--- config.mk ---
export PLATFORM = ihp-sg13g2
export DESIGN_NAME = cdc_src_packer_flat
export DESIGN_NICKNAME = d
export VERILOG_FILES = /design/src/rtl/cdc_src_packer_if.sv /design/src/rtl/cdc_src_packer.sv /design/src/flat_wrapper.sv
export SDC_FILE = /design/constraint.sdc
export NUM_CORES = 1
export LEC_CHECK = 0
export BUFFER_PORTS_ARGS = -buffer_cell sg13g2_buf_2
export CAP_MARGIN = 10
export CORE_MARGIN = 25
export CORE_UTILIZATION = 41
export CTS_BUF_LIST = sg13g2_buf_8
export DETAILED_ROUTE_END_ITERATION = 16
export SLEW_MARGIN = 30
export SYNTH_ARGS = -nofsm -noshare
export SYNTH_HDL_FRONTEND = slang
export SYNTH_SLANG_ARGS = --single-unit
--- constraint.sdc ---
create_clock -name src_clk_i -period 1.3 [get_ports src_clk_i]
set_input_delay 0.26 -clock src_clk_i [delete_from_list [all_inputs] [get_ports src_clk_i]]
set_output_delay 0.26 -clock src_clk_i [all_outputs]
set_load 0.02 [all_outputs]
--- src/rtl/cdc_src_packer_if.sv ---
// Handshake bundle for cdc_src_packer: narrow input beat stream in, packed word out.
// master = upstream/downstream environment view, slave = packer view.
interface cdc_src_packer_if #(
  parameter int IW    = 8,
  parameter int RATIO = 4,
  parameter int CW    = $clog2(RATIO) + 1
);
  logic [IW-1:0]       in_data;
  logic                in_valid;
  logic                in_last;
  logic                in_ready;
  logic [IW*RATIO-1:0] out_data;
  logic [CW-1:0]       out_cnt;
  logic                out_last;
  logic                out_valid;
  logic                out_ready;

  modport master (
    output in_data, in_valid, in_last, out_ready,
    input  in_ready, out_data, out_cnt, out_last, out_valid
  );

  modport slave (
    input  in_data, in_valid, in_last, out_ready,
    output in_ready, out_data, out_cnt, out_last, out_valid
  );
endinterface

--- src/rtl/cdc_src_packer.sv ---
// Packs up to RATIO narrow beats into one wide word ahead of the 4-phase CDC.
// Optional idle flush of partial words: define CDC_PACK_TIMEOUT_EN.
module cdc_src_packer #(
  parameter int IW      = 8,
  parameter int RATIO   = 4,
  parameter int TIMEOUT = 16,
  localparam int CW     = $clog2(RATIO) + 1,
  localparam int LW     = $clog2(RATIO)
) (
  input  logic               src_clk_i,
  input  logic               src_rst_ni,
  cdc_src_packer_if.slave    pk
);
  typedef logic [RATIO-1:0][IW-1:0] lanes_t;

  lanes_t              lanes_q, lanes_d, merged;
  logic [LW-1:0]       lane_q, lane_d;
  logic                full_q, full_d;
  logic [CW-1:0]       pcnt_q, pcnt_d;
  logic                plast_q, plast_d;
  logic [IW*RATIO-1:0] odata_q, odata_d;
  logic [CW-1:0]       ocnt_q, ocnt_d;
  logic                olast_q, olast_d;
  logic                ovalid_q, ovalid_d;

  logic acc, out_free, complete;

  assign acc      = pk.in_valid & ~full_q;
  assign out_free = ~ovalid_q | pk.out_ready;
  assign complete = (lane_q == LW'(RATIO-1)) | pk.in_last;

  // Pack lanes with the incoming beat dropped into the current lane.
  for (genvar i = 0; i < RATIO; i++) begin : g_lane
    assign merged[i] = (lane_q == LW'(i)) ? pk.in_data : lanes_q[i];
  end

`ifdef CDC_PACK_TIMEOUT_EN
  localparam int TW = $clog2(TIMEOUT + 1);
  logic [TW-1:0] idle_q, idle_d;
  logic          flush;

  // idle_q saturates at TIMEOUT-1 so a blocked flush fires once the output frees.
  assign flush = (lane_q != '0) & ~full_q & ~acc & (idle_q == TW'(TIMEOUT-1)) & out_free;

  always_comb begin
    idle_d = idle_q;
    if (acc || lane_q == '0 || full_q) idle_d = '0;
    else if (idle_q != TW'(TIMEOUT-1)) idle_d = idle_q + 1'b1;
    if (flush) idle_d = '0;
  end

  always_ff @(posedge src_clk_i or negedge src_rst_ni) begin
    if (!src_rst_ni) idle_q <= '0;
    else             idle_q <= idle_d;
  end
`endif

  always_comb begin
    lanes_d  = lanes_q;
    lane_d   = lane_q;
    full_d   = full_q;
    pcnt_d   = pcnt_q;
    plast_d  = plast_q;
    odata_d  = odata_q;
    ocnt_d   = ocnt_q;
    olast_d  = olast_q;
    ovalid_d = ovalid_q & ~pk.out_ready;
    if (full_q) begin
      if (out_free) begin
        odata_d  = lanes_q;
        ocnt_d   = pcnt_q;
        olast_d  = plast_q;
        ovalid_d = 1'b1;
        lanes_d  = '0;
        lane_d   = '0;
        full_d   = 1'b0;
      end
    end else if (acc) begin
      if (complete) begin
        if (out_free) begin
          odata_d  = merged;
          ocnt_d   = CW'(lane_q) + 1'b1;
          olast_d  = pk.in_last;
          ovalid_d = 1'b1;
          lanes_d  = '0;
          lane_d   = '0;
        end else begin
          lanes_d = merged;
          pcnt_d  = CW'(lane_q) + 1'b1;
          plast_d = pk.in_last;
          full_d  = 1'b1;
        end
      end else begin
        lanes_d = merged;
        lane_d  = lane_q + 1'b1;
      end
    end
`ifdef CDC_PACK_TIMEOUT_EN
    else if (flush) begin
      odata_d  = lanes_q;
      ocnt_d   = CW'(lane_q);
      olast_d  = 1'b0;
      ovalid_d = 1'b1;
      lanes_d  = '0;
      lane_d   = '0;
    end
`endif
  end

  always_ff @(posedge src_clk_i or negedge src_rst_ni) begin
    if (!src_rst_ni) begin
      lanes_q  <= '0;
      lane_q   <= '0;
      full_q   <= 1'b0;
      pcnt_q   <= '0;
      plast_q  <= 1'b0;
      odata_q  <= '0;
      ocnt_q   <= '0;
      olast_q  <= 1'b0;
      ovalid_q <= 1'b0;
    end else begin
      lanes_q  <= lanes_d;
      lane_q   <= lane_d;
      full_q   <= full_d;
      pcnt_q   <= pcnt_d;
      plast_q  <= plast_d;
      odata_q  <= odata_d;
      ocnt_q   <= ocnt_d;
      olast_q  <= olast_d;
      ovalid_q <= ovalid_d;
    end
  end

  assign pk.in_ready  = ~full_q;
  assign pk.out_data  = odata_q;
  assign pk.out_cnt   = ocnt_q;
  assign pk.out_last  = olast_q;
  assign pk.out_valid = ovalid_q;
endmodule

--- src/flat_wrapper.sv ---
// flat-port wrapper written by rule: the top's interface ports become plain ports
module cdc_src_packer_flat 
#(
  parameter int IW      = 8,
  parameter int RATIO   = 4,
  parameter int TIMEOUT = 16,
  localparam int CW     = $clog2(RATIO) + 1,
  localparam int LW     = $clog2(RATIO)
)
  (src_clk_i, src_rst_ni, pk_in_data, pk_in_valid, pk_in_last, pk_out_ready, pk_in_ready, pk_out_data, pk_out_cnt, pk_out_last, pk_out_valid);
  cdc_src_packer_if #(.IW(IW), .RATIO(RATIO)) pk_i ();
  input  logic src_clk_i;
  input  logic src_rst_ni;
  input wire logic [$bits(pk_i.in_data)-1:0] pk_in_data;
  input wire logic [$bits(pk_i.in_valid)-1:0] pk_in_valid;
  input wire logic [$bits(pk_i.in_last)-1:0] pk_in_last;
  input wire logic [$bits(pk_i.out_ready)-1:0] pk_out_ready;
  output wire logic [$bits(pk_i.in_ready)-1:0] pk_in_ready;
  output wire logic [$bits(pk_i.out_data)-1:0] pk_out_data;
  output wire logic [$bits(pk_i.out_cnt)-1:0] pk_out_cnt;
  output wire logic [$bits(pk_i.out_last)-1:0] pk_out_last;
  output wire logic [$bits(pk_i.out_valid)-1:0] pk_out_valid;
  assign pk_i.in_data = pk_in_data;
  assign pk_i.in_valid = pk_in_valid;
  assign pk_i.in_last = pk_in_last;
  assign pk_i.out_ready = pk_out_ready;
  assign pk_in_ready = pk_i.in_ready;
  assign pk_out_data = pk_i.out_data;
  assign pk_out_cnt = pk_i.out_cnt;
  assign pk_out_last = pk_i.out_last;
  assign pk_out_valid = pk_i.out_valid;
  cdc_src_packer #(.IW(IW), .RATIO(RATIO), .TIMEOUT(TIMEOUT)) u_core (.src_clk_i(src_clk_i), .src_rst_ni(src_rst_ni), .pk(pk_i));
endmodule
==> flow_summary.yaml, run 1 <==
outcome:
  status: "complete, but fails checks"
  violations: "max-fanout violations"
setup_path:
  crit_path_start_kind: "register"
  crit_type: "reg -> reg"
  required_ns: 1.41
  rrSetupSlack_ns: 0.11
  path_cells: "a21o_1 > a21oi_2 > nor2_2 > buf_8 > buf_1 > mux2_1"
  rr_endpoint: "u_core.pk.out_data[20]"
  r2r_cells: 6
  slowest_delay_ns: 0.26
  slowest_stage: "dfrbpq_1"
  reg2reg_from: "u_core.lane_q[1]"
  cp-end-kind: "register"
  critPathMaxFanout: 8
  cp.arrival_ns: 1.29
pwr:
  power_density_mw_per_mm2: 1080
  leakagePower_uw: 0.569
  vdd_drop_max_mv: 12.0
  total_power_uw: 8110
drt:
  wl_per_cell_um: 28.2
  drc: 0
  wl_um: 12100
  ant_nets: 0
  first_pass_iters: 4
  viasPerCell: 6.17
  vias: 2645
  drt_iter0_drc: 157
synthesis:
  synth_cell_types: 22
  synthCells: 336
  synth_ff_type: "dfrbpq_1"
  synthTopCellsByCount: "76 x dfrbpq_1, 58 x mux2_1, 55 x o21ai_1, 38 x inv_1, 26 x nand3_1"
  synth_seq_area_share: 0.556
  synthMostInstantiatedCell: "dfrbpq_1"
  syn_nets: 349
  ys_ff_latch: 76
  syn_area_sq_mm: 0.00669
  yosysTopAreaCellShare: 0.556
  synth_area_leaders: "dfrbpq_1 56%, mux2_1 16%, o21ai_1 7.5%"
  yosysWarnings: 1
  yosys.area.top_type: "dfrbpq_1"
  syn_area_per_cell_sq_um: 19.9
timing:
  fin_crit_ns: 1.19
  relSlewSlack: 0.900
  worst_slew_pin_slew_ns: 0.251
  finalHoldViolCount: 0
  drv_fanout: 1
  drv_slew: 0
  post-route-period-util: 0.915
  finalSetupTns_ns: 0
  rsz0062_at_grt: "no"
  timing.fmax_mhz: 841
  setup_viol: 0
  skew_ns: 0.0118
global_routing:
  antenna_found_initial: 0
  grt_max_degree: 17
  grt-ovfl-total: 0
  grt_pass1_vias: 2896
  grt_usage: 0.0534
  grt_pass1_wl_um: 18900
clocking:
  cts_repair_resize_count: 0
  clock_sinks: 76
  clockBufferDepth: 2
  path_clk_slew_ns: 0.03
  cts_max_level: 4
  postCtsSetupBuffers: 0
  cts_buffers: 17
  cts_tree: "built"
  clock_latency_ns: 0.23
  cts_hold_buf: 0
  clock-root-buffer: "buf_8"
layout:
  drive_gt1_frac: 0.205
  area_delta_synth_final_pct: 12.6
  num_antenna_cells: 0
  stdcell_area_sq_mm: 0.00754
  nets: 440
floorplanning:
  core-area_sq_mm: 0.0159
  die-area_sq_mm: 0.0316
  taps: 0
  rows: 33
  die_x_um: 178
  io_pins: 51
  initial_core_util: 0.422
  dieHeight_um: 178
placed_design:
  portBuffers: 50
  placed_cell_area_sq_mm: 0.00711
  gp_congestion: 0.514
  dp_hpwl_um: 8980
job:
  drv_cap: 0
worst_hold_path:
  holdPathEnd: "u_core.lanes_q[24]"
  holdPathStages: 3
  hp-start: "pk_in_data[0]"
  holdCritPathClass: "in -> reg"
[layout by cell type, fill, tap and decap left out]
cell type	instances
a21oi_1	1
buf_1	29
a21oi_2	3
buf_4	2
mux2_1	58
o21ai_1	55
nor3_2	2
buf_2	59
a21o_1	4
buf_8	19
dfrbpq_1	76
nor2_2	2
and2_1	4
nor2_1	12
nand2_1	22
inv_1	42
nor2b_2	1
nor2b_1	3
nand2b_1	2
a22oi_1	7
nand3_1	26
[worst max-delay path: cells and delay by family (launching register included)]
family / cells / cell delay (ns)
compound gates: 2 / 0.28
flops: 1 / 0.26
buf+inv: 2 / 0.25
mux: 1 / 0.19
simple gates: 1 / 0.09
[sequential cells by signal, indices dropped and copies added, names as in the netlist]
signal	count
u_core.lanes_q	32
u_core.pk.out_data	32
u_core.pcnt_q	3
u_core.pk.out_cnt	3
u_core.lane_q	2
u_core.full_q	1
u_core.pk.out_last	1
u_core.pk.out_valid	1
u_core.plast_q	1
[where the power goes]
group | total (uW) | switching [uW] | internal [uW]
Combinational | 2070 | 1110 | 963
Clock | 1570 | 607 | 959
Sequential | 4470 | 242 | 4230
[layer usage]
metal	GRT usage	wire length, um	vias to the layer above
Metal5	0	0	-
Metal4	0	124	0
Metal3	0.0941	5910	35
Metal2	0.122	6040	1227
Metal1	-	-	1383
[through the flow]
step	worst slack [ns]	cells	utilization	hold slack (ns)
global placement	0.0770	408	0.448	0.288
CTS	0.121	429	0.475	0.269
finish	0.111	429	0.475	0.274
detailed placement	0.0503	408	0.448	0.289
floorplan	0.282	336	-	0.269
global route	0.00808	429	0.475	0.268
[area by class of cell]
cell class              count  area [sq um]
clock buffers              17           401
clock inverters             4          21.8
fillers                   891          8330
inverters                  38           207
multi-input cells         202          2360
flip-flops and latches     76          3720
repair buffers             92           822
[logic make-up after synthesis]
kind of cell,Yosys count,synth area share
flops,76,0.556
simple gates,74,0.0943
compound gates,70,0.101
mux,58,0.157
buf+inv,58,0.0908
[how the worst max path moves through the flow]
stage / slack [ns] / startpoint / to / cells past startpoint
2_1_floorplan: 0.28 / u_core.lane_q[1] / u_core.pk.out_data[16] / 6
4_1_cts: 0.12 / u_core.lane_q[0] / u_core.pk.out_data[20] / 6
3_5_place_dp: 0.05 / pk_out_ready / u_core.lanes_q[12] / 7
6_report: 0.11 / u_core.lane_q[1] / u_core.pk.out_data[20] / 6
3_3_place_gp: 0.08 / pk_out_ready / u_core.lanes_q[12] / 7
5_1_grt: 0.008 / u_core.lane_q[1] / u_core.pk.out_data[20] / 6
No activity file was read; power rests on OpenSTA's default activity.
==> run 2, diff against run 1 <==
CORE_UTILIZATION = 25   (was 41)
==> flow_summary.yaml, run 2 (synthesis gave the netlist of run 1 again) <==
outcome:
  status: "complete, but fails checks"
  violations: "max-fanout violations"
global_routing:
  grt_pass1_wl_um: 20000
  grt-ovfl-total: 0
  grt_max_degree: 17
  antenna_found_initial: 0
  grt_pass1_vias: 2880
  grt_usage: 0.0400
timing:
  finalHoldViolCount: 0
  relSlewSlack: 0.836
  timing.fmax_mhz: 831
  finalSetupTns_ns: 0
  setup_viol: 0
  post-route-period-util: 0.926
  fin_crit_ns: 1.20
  drv_slew: 0
  skew_ns: 0.00697
  worst_slew_pin_slew_ns: 0.411
  rsz0062_at_grt: "no"
  drv_fanout: 1
clocking:
  path_clk_slew_ns: 0.03
  cts_hold_buf: 0
  postCtsSetupBuffers: 0
  cts_buffers: 17
  cts_tree: "built"
  cts_max_level: 4
  clockBufferDepth: 2
  clock_sinks: 76
  clock-root-buffer: "buf_8"
  clock_latency_ns: 0.23
  cts_repair_resize_count: 0
setup_path:
  reg2reg_from: "u_core.lane_q[1]"
  cp_top_family: "simple AND/OR/NAND/NOR gates"
  crit_type: "reg -> reg"
  crit_top_cell: "mux2_1"
  cp.arrival_ns: 1.31
  rr_endpoint: "u_core.pk.out_data[22]"
  path_cells: "nor2b_1 > and2_1 > mux2_1 > mux2_1"
  required_ns: 1.41
  cp_num_buf_inv: 0
  crit_path_start_kind: "register"
  critPathMaxFanout: 8
  slowest_stage: "and2_1"
  r2r_cells: 4
  rrSetupSlack_ns: 0.1
  cp-end-kind: "register"
  slowest_delay_ns: 0.30
job:
  drv_cap: 0
worst_hold_path:
  holdCritPathClass: "in -> reg"
  hp-start: "pk_in_data[0]"
  holdPathStages: 3
  holdPathEnd: "u_core.lanes_q[16]"
placed_design:
  gp_congestion: 0.502
  portBuffers: 50
  dp_hpwl_um: 10200
drt:
  drc: 0
  wl_um: 13200
  first_pass_iters: 4
  drt_iter0_drc: 137
  ant_nets: 0
  vias: 2658
  viasPerCell: 6.14
  wl_per_cell_um: 30.4
layout:
  area_delta_synth_final_pct: 13.0
  layout_commonest_cell: "dfrbpq_1"
  fill_cells: 1733
  ff_latch_area_sq_mm: 0.00372
  final_cell_mix: "76 x dfrbpq_1, 60 x buf_2, 58 x mux2_1"
  multi_input_area_sq_mm: 0.00236
  num_antenna_cells: 0
  drive_gt1_frac: 0.203
  nets: 444
floorplanning:
  dieHeight_um: 214
  die_x_um: 214
  io_pins: 51
  initial_core_util: 0.259
  rows: 42
  taps: 0
  core-area_sq_mm: 0.0258
  die-area_sq_mm: 0.0456
pwr:
  leakagePower_uw: 1.18
  vdd_drop_max_mv: 9.84
  power_density_mw_per_mm2: 1080
  total_power_uw: 8190
-- run 2: power breakdown --
part / internal [uW] / switching [uW]
Sequential: 4230 / 254
Combinational: 966 / 1170
Clock: 959 / 614
-- run 2: how the worst max path moves through the flow --
stage	startpoint	end	slack, ns	cells past startpoint
final	u_core.lane_q[1]	u_core.pk.out_data[22]	0.1	4
after global routing	u_core.lane_q[0]	u_core.pk.out_data[1]	0.01	6
after CTS	u_core.full_q	u_core.lanes_q[6]	0.05	7
after detailed placement	pk_out_ready	u_core.lanes_q[6]	0.04	8
after global placement	pk_out_ready	u_core.lanes_q[7]	0.13	6
after floorplan	u_core.lane_q[1]	u_core.pk.out_data[16]	0.28	6
-- run 2: metal layers --
metal	routed length [um]	GRT usage
Metal2	6600	0.0917
Metal3	6380	0.0703
Metal5	0	0
Metal4	177	0
-- run 2: cell type report --
cell class	count	area share
sequential	76	0.492
inverter	38	0.0274
clock buffer	17	0.0530
multi-input combinational	202	0.312
timing repair buffer	96	0.112
clock inverter	4	0.00288
-- run 2: worst reg2reg max path, stage by stage (launching register included) --
cell and delay [ns]:
dfrbpq_1 0.23, nor2b_1 0.20, and2_1 0.30, mux2_1 0.24, mux2_1 0.12
-- run 2: through the flow --
stage | utilization | area, sq um | std cells | hold WS (ns) | setup WS [ns]
6_report | 0.293 | 7560 | 433 | 0.273 | 0.0960
5_1_grt | 0.293 | 7560 | 433 | 0.243 | 0.0140
4_1_cts | 0.293 | 7560 | 433 | 0.258 | 0.0538
3_5_place_dp | 0.276 | 7140 | 412 | 0.288 | 0.0432
3_3_place_gp | 0.276 | 7120 | 410 | 0.284 | 0.126
2_1_floorplan | - | 6690 | 336 | 0.269 | 0.282
==> run 3, diff against run 2 <==
ABC_AREA = 1   (was default)
clock period = 1.06 ns   (was 1.3 ns; I/O delays follow)
==> flow_summary.yaml, run 3 <==
layout:
  nets: 642
  area_delta_synth_final_pct: 22.7
  layout_commonest_cell: "nand2_1"
  num_antenna_cells: 0
  fin_util: 0.311
  drive_gt1_frac: 0.254
  final_cells: 631
  final_cell_mix: "170 x nand2_1, 82 x nor2_1, 73 x dfrbpq_1"
  fill_cells: 1982
pwr:
  combPwrFrac: 0.333
  internal_power_uw: 8730
  switchingPower_uw: 3320
  vdd_drop_max_mv: 26.1
  power_switching_share: 0.276
  power_density_mw_per_mm2: 1330
  p_seq_frac: 0.504
  leakagePower_uw: 1.30
  p_clk_frac: 0.163
timing:
  finalSetupTns_ns: 0
  setup_viol: 0
  timing.hold.ws_ns: 0.203
  finalHoldViolCount: 0
  skew_ns: 0.00301
  fin_crit_ns: 0.986
  timing.fmax_mhz: 1010
  relSlewSlack: 0.921
  drv_slew: 0
  post-route-period-util: 0.930
  rsz0062_at_grt: "no"
  worst_slew_pin_slew_ns: 0.199
  finalWorstSetupSlack_ns: 0.0737
  drv_fanout: 1
synthesis:
  synth_compound_area_frac: 0.0689
  synth_ff_type: "dfrbpq_1"
  syn_nets: 517
  synth_seq_area_share: 0.505
  ys_ff_latch: 76
  yosysTopAreaCellShare: 0.505
  yosysWarnings: 1
  syn_area_sq_mm: 0.00737
  synthTopCellsByCount: "172 x nand2_1, 84 x nor2_1, 76 x dfrbpq_1, 43 x a21oi_1, 31 x nand2b_1"
  synthXorXnorAreaFrac: 0
  synthMostInstantiatedCell: "nand2_1"
  synthSimpleGateAreaFrac: 0.374
  muxShareOfSynthArea: 0.00246
  syn_area_per_cell_sq_um: 14.6
  synth_area_leaders: "dfrbpq_1 51%, nand2_1 17%, nor2_1 8.3%"
  yosys.area.top_type: "dfrbpq_1"
  synth_cell_types: 21
  synthCells: 504
  synth_comb_area_leader: "simple AND/OR/NAND/NOR gates"
floorplanning:
  dieHeight_um: 222
  core-area_sq_mm: 0.0291
  rows: 45
  taps: 0
  die-area_sq_mm: 0.0492
  io_pins: 51
  die_x_um: 222
  initial_core_util: 0.254
placed_design:
  placed_cells: 599
  gp_congestion: 0.496
  portBuffers: 50
  dp_hpwl_um: 11900
  place_ws_ns: 0.000505
drt:
  wl_um: 15400
  wl_per_cell_um: 24.4
  first_pass_iters: 4
  drc: 0
  ant_nets: 0
  viasPerCell: 5.39
  vias: 3402
  drt_iter0_drc: 143
clocking:
  clockBufferDepth: 2
  path_clk_slew_ns: 0.03
  cts_max_level: 4
  cts_tree: "built"
  clock_sinks: 76
  clock-root-buffer: "buf_8"
  clock_latency_ns: 0.23
  cts_buffers: 17
job:
  drv_cap: 0
setup_path:
  cp-end-kind: "output port"
  rrSetupSlack_ns: 0.08
  crit_top_cell: "buf_4"
  slowest_stage: "dfrbpq_2"
  path_cells: "buf_8 > buf_4 > inv_4 > buf_4"
  crit_path_start_kind: "register"
  cp.arrival_ns: 0.77
  required_ns: 0.85
  reg2reg_from: "u_core.lane_q[1]"
  crit_type: "reg -> out"
  cp-startpoint: "u_core.full_q"
  slowest_delay_ns: 0.21
  critPathMaxFanout: 7
global_routing:
  grt_pass1_vias: 3528
  use_metal4: 0.00127
  grt_max_degree: 17
  grt-ovfl-total: 0
  grtUsagemetal2: 0.0982
  use_metal3: 0.0749
  grt_usage: 0.0430
  grt_pass1_wl_um: 23400
  top_usage_layer: "Metal2"
  antenna_found_initial: 0
worst_hold_path:
  holdCritPathClass: "in -> async"
outcome:
  violations: "max-fanout violations"
  status: "complete, but fails checks"
[run 3: changes by cell type in the layout (fill, tap and decap cells not counted), sizes merged]
cell / change
nand2: +153
nor2: +77
nand2b: +58
mux2: -57
o21ai: -46
a21oi: +39
buf: +37
inv: -28
nand3: -20
a22oi: -6
and2: -4
nor2b: -3
a21o: -2
[run 3: power by group through the flow]
stage	registers [uW]	clock network (uW)	logic, uW
floorplan	6350	0	2160
detailed placement	6120	0	3940
finish	6070	1970	4010
CTS	6090	2010	3970
global placement	6100	0	3920
global route	6190	2110	4470
[run 3: repair_timing]
item                       4_1_cts  5_1_grt
setup endpoints to repair        1       45
pin swaps                        0        3
hold endpoints to repair         0        0
setup buffers                    0       11
hold buffers                     0        0
gates resized for setup          5       11
[run 3: area by class of cell]
type                    count  area (sq um)  share of cell area
flip-flops and latches     76          3730               0.412
clock buffers              17           401              0.0443
repair buffers            133          1530               0.169
multi-input cells         391          3300               0.365
clock inverters             4          21.8             0.00241
inverters                  10          61.7             0.00682
[run 3: path summary, 6_finish.rpt]
check	to	cells after the start
worst max-delay path	pk_in_ready	4
worst min-delay path	u_core.pk.out_valid	1
worst max register to register	u_core.lanes_q[28]	8
worst min register to register	u_core.pk.out_last	2
max in group asynchronous	u_core.pk.out_data[23]	3
min in group src_clk_i	u_core.plast_q	4
[run 3: kinds of logic after synthesis]
logic type,count (synthesis)
AOI/OAI and AO/OA,55
buffers and inverters,37
DFF,76
muxes,1
and+or+nand+nor,335
[run 3: routing by layer]
layer / vias to the layer above / wire length (um)
Metal4: 0 / 401
Metal2: 1471 / 7520
Metal1: 1882 / -
Metal5: - / 0
Metal3: 49 / 7460
[run 3: critical path: cells and delay by family (launching register included)]
family	cells	cell delay, ns
DFF	1	0.21
buffers and inverters	4	0.34
[run 3: through the flow]
step	area, sq um	total power (uW)
after global routing	9040	12800
final	9040	12000
after detailed placement	8470	10100
after CTS	8910	12100
after global placement	8470	10000
after floorplan	7370	8510
